[src/rtl/multicycle_control_fsm.sv]
`default_nettype none
//============================================================================
// Module   : multicycle_control_fsm
// Purpose  : Sequenced control unit for the 16-bit multi-cycle RISC core.
//            Runs FETCH/DECODE/EXEC/MEM/WB over a single-port memory,
//            tolerates variable memory latency through a ready handshake
//            with a bounded wait, and counts retired instructions.
// Ports    : clk, rst_n (async, active-low)
//            opcode                  - opcode field of the instruction reg
//            alu_zero_flag_in        - ALU zero flag (BEQZ condition)
//            mem_ready_in            - memory access completes this cycle
//            run_in                  - resume pulse, only honoured in HALT
//            ir_load_out, pc_write_out, pc_src_select_out
//            mem_read_enable_out, mem_write_enable_out,
//            mem_address_select_out
//            reg_write_enable_out, mem_to_reg_select_out
//            alu_opcode_out, alu_src_select_out
//            halt_cpu_out, fault_out, state_out, retired_count_out
// Revision : 1.0 - initial release
//============================================================================
module multicycle_control_fsm #(
    parameter int OPCODE_WIDTH = 4,
    parameter int WAIT_TIMEOUT = 15,
    parameter int RETIRE_WIDTH = 16
) (
    input  logic                    clk,
    input  logic                    rst_n,
    input  logic [OPCODE_WIDTH-1:0] opcode,
    input  logic                    alu_zero_flag_in,
    input  logic                    mem_ready_in,
    input  logic                    run_in,
    output logic                    ir_load_out,
    output logic                    pc_write_out,
    output logic [1:0]              pc_src_select_out,
    output logic                    mem_read_enable_out,
    output logic                    mem_write_enable_out,
    output logic                    mem_address_select_out,
    output logic                    reg_write_enable_out,
    output logic                    mem_to_reg_select_out,
    output logic [3:0]              alu_opcode_out,
    output logic                    alu_src_select_out,
    output logic                    halt_cpu_out,
    output logic                    fault_out,
    output logic [2:0]              state_out,
    output logic [RETIRE_WIDTH-1:0] retired_count_out
);

    // ISA opcodes (low 4 bits of the instruction opcode field)
    localparam logic [3:0] C_OP_NOP  = 4'h0;
    localparam logic [3:0] C_OP_ADD  = 4'h1;
    localparam logic [3:0] C_OP_SUB  = 4'h2;
    localparam logic [3:0] C_OP_AND  = 4'h3;
    localparam logic [3:0] C_OP_OR   = 4'h4;
    localparam logic [3:0] C_OP_XOR  = 4'h5;
    localparam logic [3:0] C_OP_NOT  = 4'h6;
    localparam logic [3:0] C_OP_MOV  = 4'h7;
    localparam logic [3:0] C_OP_LD   = 4'h8;
    localparam logic [3:0] C_OP_ST   = 4'h9;
    localparam logic [3:0] C_OP_BEQZ = 4'hA;
    localparam logic [3:0] C_OP_JMP  = 4'hB;
    localparam logic [3:0] C_OP_HLT  = 4'hE;

    // ALU function codes
    localparam logic [3:0] C_ALU_ADD = 4'b0001;
    localparam logic [3:0] C_ALU_SUB = 4'b0010;
    localparam logic [3:0] C_ALU_AND = 4'b0011;
    localparam logic [3:0] C_ALU_OR  = 4'b0100;
    localparam logic [3:0] C_ALU_XOR = 4'b0101;
    localparam logic [3:0] C_ALU_NOT = 4'b0110;
    localparam logic [3:0] C_ALU_BYP = 4'b1111;

    // PC source and memory address selects
    localparam logic [1:0] C_PC_INC   = 2'd0;
    localparam logic [1:0] C_PC_JMP   = 2'd1;
    localparam logic [1:0] C_PC_BR    = 2'd2;
    localparam logic       C_ADDR_PC  = 1'b0;
    localparam logic       C_ADDR_ALU = 1'b1;

    // Wait counter only needs to reach WAIT_TIMEOUT
    localparam int C_WAIT_W = (WAIT_TIMEOUT > 0) ? $clog2(WAIT_TIMEOUT + 1) : 1;
    localparam logic [C_WAIT_W-1:0]     C_WAIT_LIMIT = C_WAIT_W'(WAIT_TIMEOUT);
    localparam logic [C_WAIT_W-1:0]     C_WAIT_ONE   = C_WAIT_W'(1);
    localparam logic [RETIRE_WIDTH-1:0] C_RET_ONE    = RETIRE_WIDTH'(1);

    typedef enum logic [2:0] {
        S_IDLE   = 3'd0,
        S_FETCH  = 3'd1,
        S_DECODE = 3'd2,
        S_EXEC   = 3'd3,
        S_MEM    = 3'd4,
        S_WB     = 3'd5,
        S_HALT   = 3'd6,
        S_FAULT  = 3'd7
    } state_t;

    state_t                  state_q, state_d;
    logic [3:0]              op_q, op_d;
    logic [C_WAIT_W-1:0]     wait_cnt_q, wait_cnt_d;
    logic [RETIRE_WIDTH-1:0] retired_q, retired_d;

    logic       w_retire;
    logic       w_timeout;
    logic       w_op_upper_zero;
    logic       w_wait_entry;
    logic       w_in_wait;
    logic [3:0] w_op_low;

    assign w_op_low = opcode[3:0];

    // Opcodes wider than the ISA are only legal with zero upper bits
    generate
        if (OPCODE_WIDTH > 4) begin : g_op_upper
            assign w_op_upper_zero = ~|opcode[OPCODE_WIDTH-1:4];
        end else begin : g_op_no_upper
            assign w_op_upper_zero = 1'b1;
        end
    endgenerate

    // Ready in the limit cycle still wins; only a missing ready faults
    generate
        if (WAIT_TIMEOUT > 0) begin : g_timeout_en
            assign w_timeout = (wait_cnt_q == C_WAIT_LIMIT) && !mem_ready_in;
        end else begin : g_timeout_off
            assign w_timeout = 1'b0;
        end
    endgenerate

    function automatic logic f_is_rtype(input logic [3:0] op);
        return (op == C_OP_ADD) || (op == C_OP_SUB) || (op == C_OP_AND) ||
               (op == C_OP_OR)  || (op == C_OP_XOR) || (op == C_OP_NOT);
    endfunction

    function automatic logic [3:0] f_rtype_alu(input logic [3:0] op);
        logic [3:0] alu;
        case (op)
            C_OP_ADD: alu = C_ALU_ADD;
            C_OP_SUB: alu = C_ALU_SUB;
            C_OP_AND: alu = C_ALU_AND;
            C_OP_OR:  alu = C_ALU_OR;
            C_OP_XOR: alu = C_ALU_XOR;
            C_OP_NOT: alu = C_ALU_NOT;
            default:  alu = C_ALU_BYP;
        endcase
        return alu;
    endfunction

    //------------------------------------------------------------------------
    // Next-state and control decode
    //------------------------------------------------------------------------
    always_comb begin
        state_d                = state_q;
        op_d                   = op_q;
        w_retire               = 1'b0;
        ir_load_out            = 1'b0;
        pc_write_out           = 1'b0;
        pc_src_select_out      = C_PC_INC;
        mem_read_enable_out    = 1'b0;
        mem_write_enable_out   = 1'b0;
        mem_address_select_out = C_ADDR_PC;
        reg_write_enable_out   = 1'b0;
        mem_to_reg_select_out  = 1'b0;
        alu_opcode_out         = C_ALU_BYP;
        alu_src_select_out     = 1'b0;
        halt_cpu_out           = 1'b0;
        fault_out              = 1'b0;

        case (state_q)
            S_IDLE: begin
                state_d = S_FETCH;
            end

            S_FETCH: begin
                mem_read_enable_out    = 1'b1;
                mem_address_select_out = C_ADDR_PC;
                if (mem_ready_in) begin
                    ir_load_out       = 1'b1;
                    pc_write_out      = 1'b1;
                    pc_src_select_out = C_PC_INC;
                    state_d           = S_DECODE;
                end else if (w_timeout) begin
                    state_d = S_FAULT;
                end
            end

            S_DECODE: begin
                op_d = w_op_low;
                if (!w_op_upper_zero) begin
                    state_d = S_FAULT;
                end else begin
                    case (w_op_low)
                        C_OP_NOP: begin
                            state_d  = S_FETCH;
                            w_retire = 1'b1;
                        end
                        C_OP_ADD, C_OP_SUB, C_OP_AND, C_OP_OR, C_OP_XOR,
                        C_OP_NOT, C_OP_MOV, C_OP_LD, C_OP_ST, C_OP_BEQZ,
                        C_OP_JMP: begin
                            state_d = S_EXEC;
                        end
                        C_OP_HLT: begin
                            state_d  = S_HALT;
                            w_retire = 1'b1;
                        end
                        default: begin
                            state_d = S_FAULT;
                        end
                    endcase
                end
            end

            S_EXEC: begin
                if (f_is_rtype(op_q)) begin
                    alu_opcode_out     = f_rtype_alu(op_q);
                    alu_src_select_out = 1'b0;
                    state_d            = S_WB;
                end else begin
                    case (op_q)
                        C_OP_MOV: begin
                            alu_opcode_out     = C_ALU_ADD;
                            alu_src_select_out = 1'b1;
                            state_d            = S_WB;
                        end
                        C_OP_LD, C_OP_ST: begin
                            alu_opcode_out         = C_ALU_ADD;
                            alu_src_select_out     = 1'b0;
                            mem_address_select_out = C_ADDR_ALU;
                            state_d                = S_MEM;
                        end
                        C_OP_BEQZ: begin
                            alu_opcode_out     = C_ALU_BYP;
                            alu_src_select_out = 1'b1;
                            if (alu_zero_flag_in) begin
                                pc_write_out      = 1'b1;
                                pc_src_select_out = C_PC_BR;
                            end
                            state_d  = S_FETCH;
                            w_retire = 1'b1;
                        end
                        C_OP_JMP: begin
                            pc_write_out      = 1'b1;
                            pc_src_select_out = C_PC_JMP;
                            state_d           = S_FETCH;
                            w_retire          = 1'b1;
                        end
                        default: begin
                            // Only decoded opcodes reach EXEC; anything else is corruption
                            state_d = S_FAULT;
                        end
                    endcase
                end
            end

            S_MEM: begin
                // Address path held stable for the whole access
                alu_opcode_out         = C_ALU_ADD;
                mem_address_select_out = C_ADDR_ALU;
                case (op_q)
                    C_OP_LD: begin
                        mem_read_enable_out = 1'b1;
                        if (mem_ready_in) begin
                            state_d = S_WB;
                        end else if (w_timeout) begin
                            state_d = S_FAULT;
                        end
                    end
                    C_OP_ST: begin
                        mem_write_enable_out = 1'b1;
                        if (mem_ready_in) begin
                            state_d  = S_FETCH;
                            w_retire = 1'b1;
                        end else if (w_timeout) begin
                            state_d = S_FAULT;
                        end
                    end
                    default: begin
                        state_d = S_FAULT;
                    end
                endcase
            end

            S_WB: begin
                reg_write_enable_out  = 1'b1;
                mem_to_reg_select_out = (op_q == C_OP_LD);
                // Keep the ALU result stable while it is written back
                if (f_is_rtype(op_q)) begin
                    alu_opcode_out     = f_rtype_alu(op_q);
                    alu_src_select_out = 1'b0;
                end else if (op_q == C_OP_MOV) begin
                    alu_opcode_out     = C_ALU_ADD;
                    alu_src_select_out = 1'b1;
                end
                state_d  = S_FETCH;
                w_retire = 1'b1;
            end

            S_HALT: begin
                halt_cpu_out = 1'b1;
                if (run_in) begin
                    state_d = S_FETCH;
                end
            end

            S_FAULT: begin
                halt_cpu_out = 1'b1;
                fault_out    = 1'b1;
            end

            default: begin
                state_d = S_FAULT;
            end
        endcase
    end

    //------------------------------------------------------------------------
    // Wait and retire counters
    //------------------------------------------------------------------------
    assign w_in_wait = (state_q == S_FETCH) || (state_q == S_MEM);

    always_comb begin
        w_wait_entry = ((state_d == S_FETCH) || (state_d == S_MEM)) && (state_d != state_q);
        wait_cnt_d   = wait_cnt_q;
        if (w_wait_entry) begin
            wait_cnt_d = '0;
        end else if (w_in_wait && !mem_ready_in && (wait_cnt_q != '1)) begin
            wait_cnt_d = wait_cnt_q + C_WAIT_ONE;
        end

        retired_d = retired_q;
        if (w_retire && (retired_q != '1)) begin
            retired_d = retired_q + C_RET_ONE;
        end
    end

    always_ff @(posedge clk or negedge rst_n) begin
        if (!rst_n) begin
            state_q    <= S_IDLE;
            op_q       <= 4'h0;
            wait_cnt_q <= '0;
            retired_q  <= '0;
        end else begin
            state_q    <= state_d;
            op_q       <= op_d;
            wait_cnt_q <= wait_cnt_d;
            retired_q  <= retired_d;
        end
    end

    assign state_out         = state_q;
    assign retired_count_out = retired_q;

endmodule
`default_nettype wire

[config.mk]
export PLATFORM = asap7
export DESIGN_NAME = multicycle_control_fsm
export DESIGN_NICKNAME = d
export VERILOG_FILES = /design/src/rtl/multicycle_control_fsm.sv
export SDC_FILE = /design/constraint.sdc
export NUM_CORES = 1
export LEC_CHECK = 0
export ABC_AREA = 1
export BUFFER_PORTS_ARGS = -buffer_cell BUFx2_ASAP7_75t_R
export CAP_MARGIN = 20
export CELL_PAD_IN_SITES_DETAIL_PLACEMENT = 1
export CELL_PAD_IN_SITES_GLOBAL_PLACEMENT = 2
export CORE_MARGIN = 1
export CORE_UTILIZATION = 33
export CORNER = TC
export DETAILED_ROUTE_END_ITERATION = 16
export HOLD_SLACK_MARGIN = 2.0
export MAX_ROUTING_LAYER = M5
export PLACE_DENSITY = 0.89
export SETUP_SLACK_MARGIN = 50.0
export SKIP_CTS_REPAIR_TIMING = 1
export SYNTH_ARGS = -nofsm -noshare
export SYNTH_HDL_FRONTEND = slang
export SYNTH_SLANG_ARGS = --single-unit
[constraint.sdc]
# times in ps, capacitances in fF
create_clock -name clk -period 290 [get_ports clk]
set_input_delay 58 -clock clk [delete_from_list [all_inputs] [get_ports clk]]
set_output_delay 58 -clock clk [all_outputs]
set_load 1 [all_outputs]
Word-level counts from Yosys, hierarchy flattened:

Cells that the tools add are included.

* muxes and demuxes: 49
* equality and inequality tests: 36
* $add $sub $neg: 2
* reduce and logical (&&, ||, !) cells: 24

Operators with widths (count)
* equality test 4 bit (second input constant): 10
* equality test 4 x 3 -> 1 bit (second input constant): 8
* two-way mux 4 bit: 6
* one-hot mux 4 bit (6 select lines): 1
* two-way mux 1 bit: 21
* two-way mux 3 bit: 6
* one-hot mux 3 bit (3 select lines): 2
* one-hot mux 3 bit (6 select lines): 1
* adder 16 x 1 -> 16 bit (second input constant): 1
* equality test 4 x 2 -> 1 bit (second input constant): 4
* != test 16 bit (second input constant): 1
* equality test 3 bit (second input constant): 5
* one-hot mux 4 bit (3 select lines): 1
* OR reduction 2 bit: 6
* OR reduction 11 bit: 1
* one-hot mux 1 bit (2 select lines): 5
* equality test 4 x 1 -> 1 bit (second input constant): 2
* logical OR 1 bit: 7
* equality test 3 x 1 -> 1 bit (second input constant): 2
* equality test 3 x 2 -> 1 bit (second input constant): 2
* two-way mux 2 bit: 3
* one-hot mux 3 bit (2 select lines): 1
* logical AND 1 bit: 5
* adder 4 x 1 -> 4 bit (second input constant): 1
* other kinds (9): 9

* input bits: 9
* logic and storage cells: 115
* register bits after elaboration: 27
* output and inout port bits: 35

Depth between registers and ports, before layout:

* word-level depth: 12
* gate-level depth with buffers: 12
* gate-level depth less buffers: 10

Least setup slack after synthesis:

No wires, ideal clock.

* kind: register -> register
* start point: register state_q[0] (netlist: state_out[0])
* end point: register retired_q[7] (netlist: retired_count_out[7])
* period minus slack after synthesis: 316.9 ps
* cell stages (with the launch flop): 12
* setup time: 28.6 ps
* arrival: 288.3 ps
* slack: -26.9 ps
* path buffers: 1
* required time: 261.4 ps
* path through: DFFASRHQNx1 > INVx4 > NAND2x1 > NOR2x2 > AO21x1 > NOR2x1 > NAND2x2 > INVx3 > AOI21x1 > BUFx6f > NAND2x1 > OAI21x1

* cells in the longest elaborated chain, start to end: 3
* elaborated cells on any way between the ends: 6
* those cells by class: eq/ne: 4; mux: 1; reduce/logical: 1

RTL lines
* from (decl): RTL line 96 `state_t state_q, state_d;`
* from (signal assigned): RTL line 341 `state_q <= state_d;`
* equality test 3 bit or equality test 3 x 2 -> 1 bit (tied branches): RTL line 167 `case (state_q)`
* one-hot mux 1 bit (4 select lines) *: RTL line 167
* logical AND 1 bit *: RTL line 329 `if (w_retire && (retired_q != '1)) begin`
* to (signal assigned): RTL line 344 `retired_q <= retired_d;`
* to (decl): RTL line 99 `logic [RETIRE_WIDTH-1:0] retired_q, retired_d;`

Every way passes the cells marked *; elsewhere a longest branch is shown, timed or not.
A chain may end at the register's enable or synchronous reset.

Final worst setup path:

* start point: register state_q[2] (netlist: state_out[2])
* end point: output port alu_opcode_out[2]

* cells in the longest elaborated chain, start to end: 2
* elaborated cells on any way between the ends: 4
* those cells by class: eq/ne: 3; mux: 1

RTL lines
* equality test 3 bit or equality test 3 x 2 -> 1 bit (tied branches): RTL line 167
* one-hot mux 4 bit (3 select lines) *: RTL line 167
* to (decl): RTL line 40 `output logic [3:0] alu_opcode_out,`

Marks and branches as above.

==> impl_results.md <==
* Vias per inst at 5.52
* CORE AREA at about 91 um2
* TritonCTS Buffers at 3
* Die height at roughly 12 um
* Root Driver: BUFx2
* Clock buffer depth at 2
* Pin count of the biggest net entering global routing at 28
* NumNets Final at roughly 400
* Critical Path RT at 232 ps
* Worst r2r dst: retired_count_out[6]$_DFFE_PN0P_
* Pre-CTS setup slack at -17.1 ps
* Worst-path maximum fanout at 4
* Placed Area at just over 40 um2
* Final setup fails at 35
* GRT Total Usage at 0.0793
* Crit. Startpoint: state_out[2]$_DFF_PN0_
* Routed WL per cell at 1.63 um
* Pwr dens at approximately 22000 mW/mm2
* Type of origin of the critical path: flip-flop
* Total of max-cap violations at 0
* Tightest Hold Check Type: primary input to asynchronous set/reset pin
* Layout area overhead at 53.7%
* Inst Count DP at between 400 and 500
* Vias in the first global route at between 2000 and 2500
* Gpl congestion at approximately 0.56
* Compound-gate portion of the synthesized area at 0.205
* Endpoint type of the worst setup path: primary output
* Leading cell type in the layout, fill and taps excluded: BUFx3
* WL final at 752 um
* Yosys reg bits at 27
* Hpwl dp at between 500 and 600 um
* R2R depth at 14
* DR vias at ~2500
* Fmax at between 2000 and 3000 MHz
* Slew Limit Fails at 0
* Syn. warnings at 1
* Fill cell count at around 670
* Die area at between 100 and 150 um2
* Mapped cell area at a little over 30 um2
* Relative max-transition margin at 0.608
* Avg Inst Size Synth at 0.132 um2
* Post-synthesis sequential area ratio at 0.329
* Crit-path slowest cell: DFFASRHQNx1
* Die W at 11.7 um
* R2r setup slk at -55 ps
* Cell variety after synth at 35
* Tightest Pin Transition at 126 ps
* H-tree levels at 1
* Initial core utilization at 0.341
* CP peak stage delay at roughly 81 ps
* Cells along the critical path: BUFx3, BUFx6f, INVx6, AND3x4, OA21x2, AO21x1, AO21x1, BUFx3
* CP Class: flip-flop to primary output
* Final hold viol count at 0
* Drt initial violations at 35
* Clock Sinks at 27
* Clk_skew at 5.78 ps
* Status: complete, but fails checks
* Detailed Routing Iterations Pass 1 at 4
* Share of cells above drive strength 1 at 0.550
* Simple-Gate Fraction of Synth Area at 0.303
* Clock latency at the later pin of the worst-skew pair at roughly 55 ps
* Fin crit share at 1.26
* First-pass GRT wire length at around 1.1 mm
* CTS clk-pin slew, worst paths at approximately 53 ps
* Final ANT Viol Nets at 0
* DRC at 0
* Cell family with most CP delay: flip-flops
* Setup WS post-layout at -75.8 ps
* VDD IR max at 5.90 mV
* Diode count at 0
* CP Buf/Inv Count at 4
* Syn Inst Count at roughly 240
* # rows at 35
* Area of the multi-input gates at approximately 19 um2
* Crit. path cell count at 8
* Leakage at around 0.047 uW
* Sequential standard cell area at roughly 10 um2
* PortBufs at between 40 and 50
* Non-Filler Instances at about 460
* Xor/xnor share of the synthesized area at 0.0674
* Crit path capture: alu_opcode_out[2]
* Critical R2R Launch: state_out[2]$_DFF_PN0_
* Period minus WS final at about 370 ps
* Total grt overflow at 0
* TritonCTS clock tree: done
* Final instance area at between 40 and 50 um2
* PnR Total Power at between 1000 and 1500 uW
* Failing checks: setup timing
* Adder-cell share of the synthesized area at 0
* Largest family of logic cells by synthesized area: simple AND/OR/NAND/NOR gates
* WP data arrival at 308 ps
* Commonest cells after routing, fill and taps aside: BUFx3, DFFASRHQNx1, TIEHIx1
* IO Count at between 40 and 50
* RSZ-0062 raised after global routing: true
worst reg2reg max path: stages (launching register included):
cell	delay, ps
DFFASRHQNx1	83
BUFx3	29
BUFx6f	19
INVx6	8
BUFx3	16
AND3x4	27
INVx4	9
NOR2x2	14
NAND2x2	12
NAND2x2	15
INVx3	10
AOI21x1	32
BUFx6f	33
NAND2x2	11
OAI21x1	8
Yosys cell counts:
cell type	instances	area (um2)
AND4x1	1	0.102
INVx1	30	1.31
AND2x2	8	0.700
XOR2x1	1	0.175
NOR2x2	3	0.437
AND3x4	3	0.612
BUFx3	2	0.175
NAND2x1	26	2.27
NOR3x1	6	0.962
INVx2	4	0.233
XNOR2x2	1	0.160
AND3x1	9	0.787
INVx6	1	0.117
AOI22x1	1	0.146
OA211x2	1	0.117
DFFASRHQNx1	27	10.2
OAI21x1	14	1.63
NAND3x2	1	0.292
AO22x1	3	0.394
BUFx6f	4	0.583
INVx4	1	0.0875
NAND2x2	2	0.292
XOR2x2	11	1.76
NAND3x1	5	0.802
AO32x1	1	0.117
AO31x2	1	0.233
TIEHIx1	1	0.0437
OR4x1	4	0.408
OR3x1	1	0.0875
NOR2x1	19	1.66
AOI21x1	10	1.17
OA21x2	9	0.919
INVx3	3	0.219
BUFx2	3	0.219
AO21x1	19	1.66
state kept, by name, summed over array words and instances, names as in the netlist:
signal and cells:
op_q 4, retired_count_out 16, state_out 3, wait_cnt_q 4
cell type report:
| class | count | area share |
|---|---|---|
| multi-input combinational | 160 | 0.399 |
| timing repair buffer | 134 | 0.268 |
| sequential | 27 | 0.214 |
| inverter | 39 | 0.0451 |
| tap | 70 | 0.0427 |
| tie | 27 | 0.0247 |
| clock buffer | 3 | 0.00457 |
| clock inverter | 1 | 0.00244 |
report_power, final:
part           switching (uW)  leakage [uW]  internal [uW]
combinational             363        0.0417            435
clock                    38.7      0.000358           13.5
sequential               37.4       0.00447            147
metal layers:
| metal | global-route usage | up-vias | routed length [um] |
|---|---|---|---|
| M5 | 0.0149 | 0 | 17 |
| M7 | - | - | 0 |
| M3 | 0.122 | 84 | 386 |
| M4 | 0.0129 | 30 | 35 |
| M1 | - | 1040 | - |
| M6 | - | 0 | 0 |
| M2 | 0.146 | 1391 | 313 |
cell families (layout without fill, tap and decap cells):
logic type | count (synthesis) | in the layout
compound gates | 59 | 59
xor+xnor | 13 | 13
flops | 27 | 27
buf+inv | 48 | 177
simple gates | 88 | 88
other cells | 1 | 27
stage by stage:
step | TNS (ps) | utilization | hold WS (ps)
after floorplan | -342 | - | 36.8
after global placement | -133 | 0.450 | 55.8
after detailed placement | -224 | 0.450 | 56.0
after CTS | -997 | 0.454 | 15.0
after global routing | -2096 | 0.524 | 12.9
final | -1753 | 0.524 | 13.4
worst min-delay path by stage:
| stage | depth (start not counted) | start | slack (ps) | endpoint |
|---|---|---|---|---|
| 3_3_place_gp | 1 | retired_count_out[15]$_DFFE_PN0P_ | 56 | retired_count_out[15]$_DFFE_PN0P_ |
| 4_1_cts | 1 | rst_n | 15 | retired_count_out[14]$_DFFE_PN0P_ |
| 2_1_floorplan | 0 | rst_n | 37 | op_q[0]$_DFFE_PN0P_ |
| 6_report | 1 | rst_n | 13 | retired_count_out[13]$_DFFE_PN0P_ |
| 5_1_grt | 2 | opcode[1] | 13 | op_q[1]$_DFFE_PN0P_ |
| 3_5_place_dp | 1 | retired_count_out[15]$_DFFE_PN0P_ | 56 | retired_count_out[15]$_DFFE_PN0P_ |
Power figures use the tool's default switching activity.
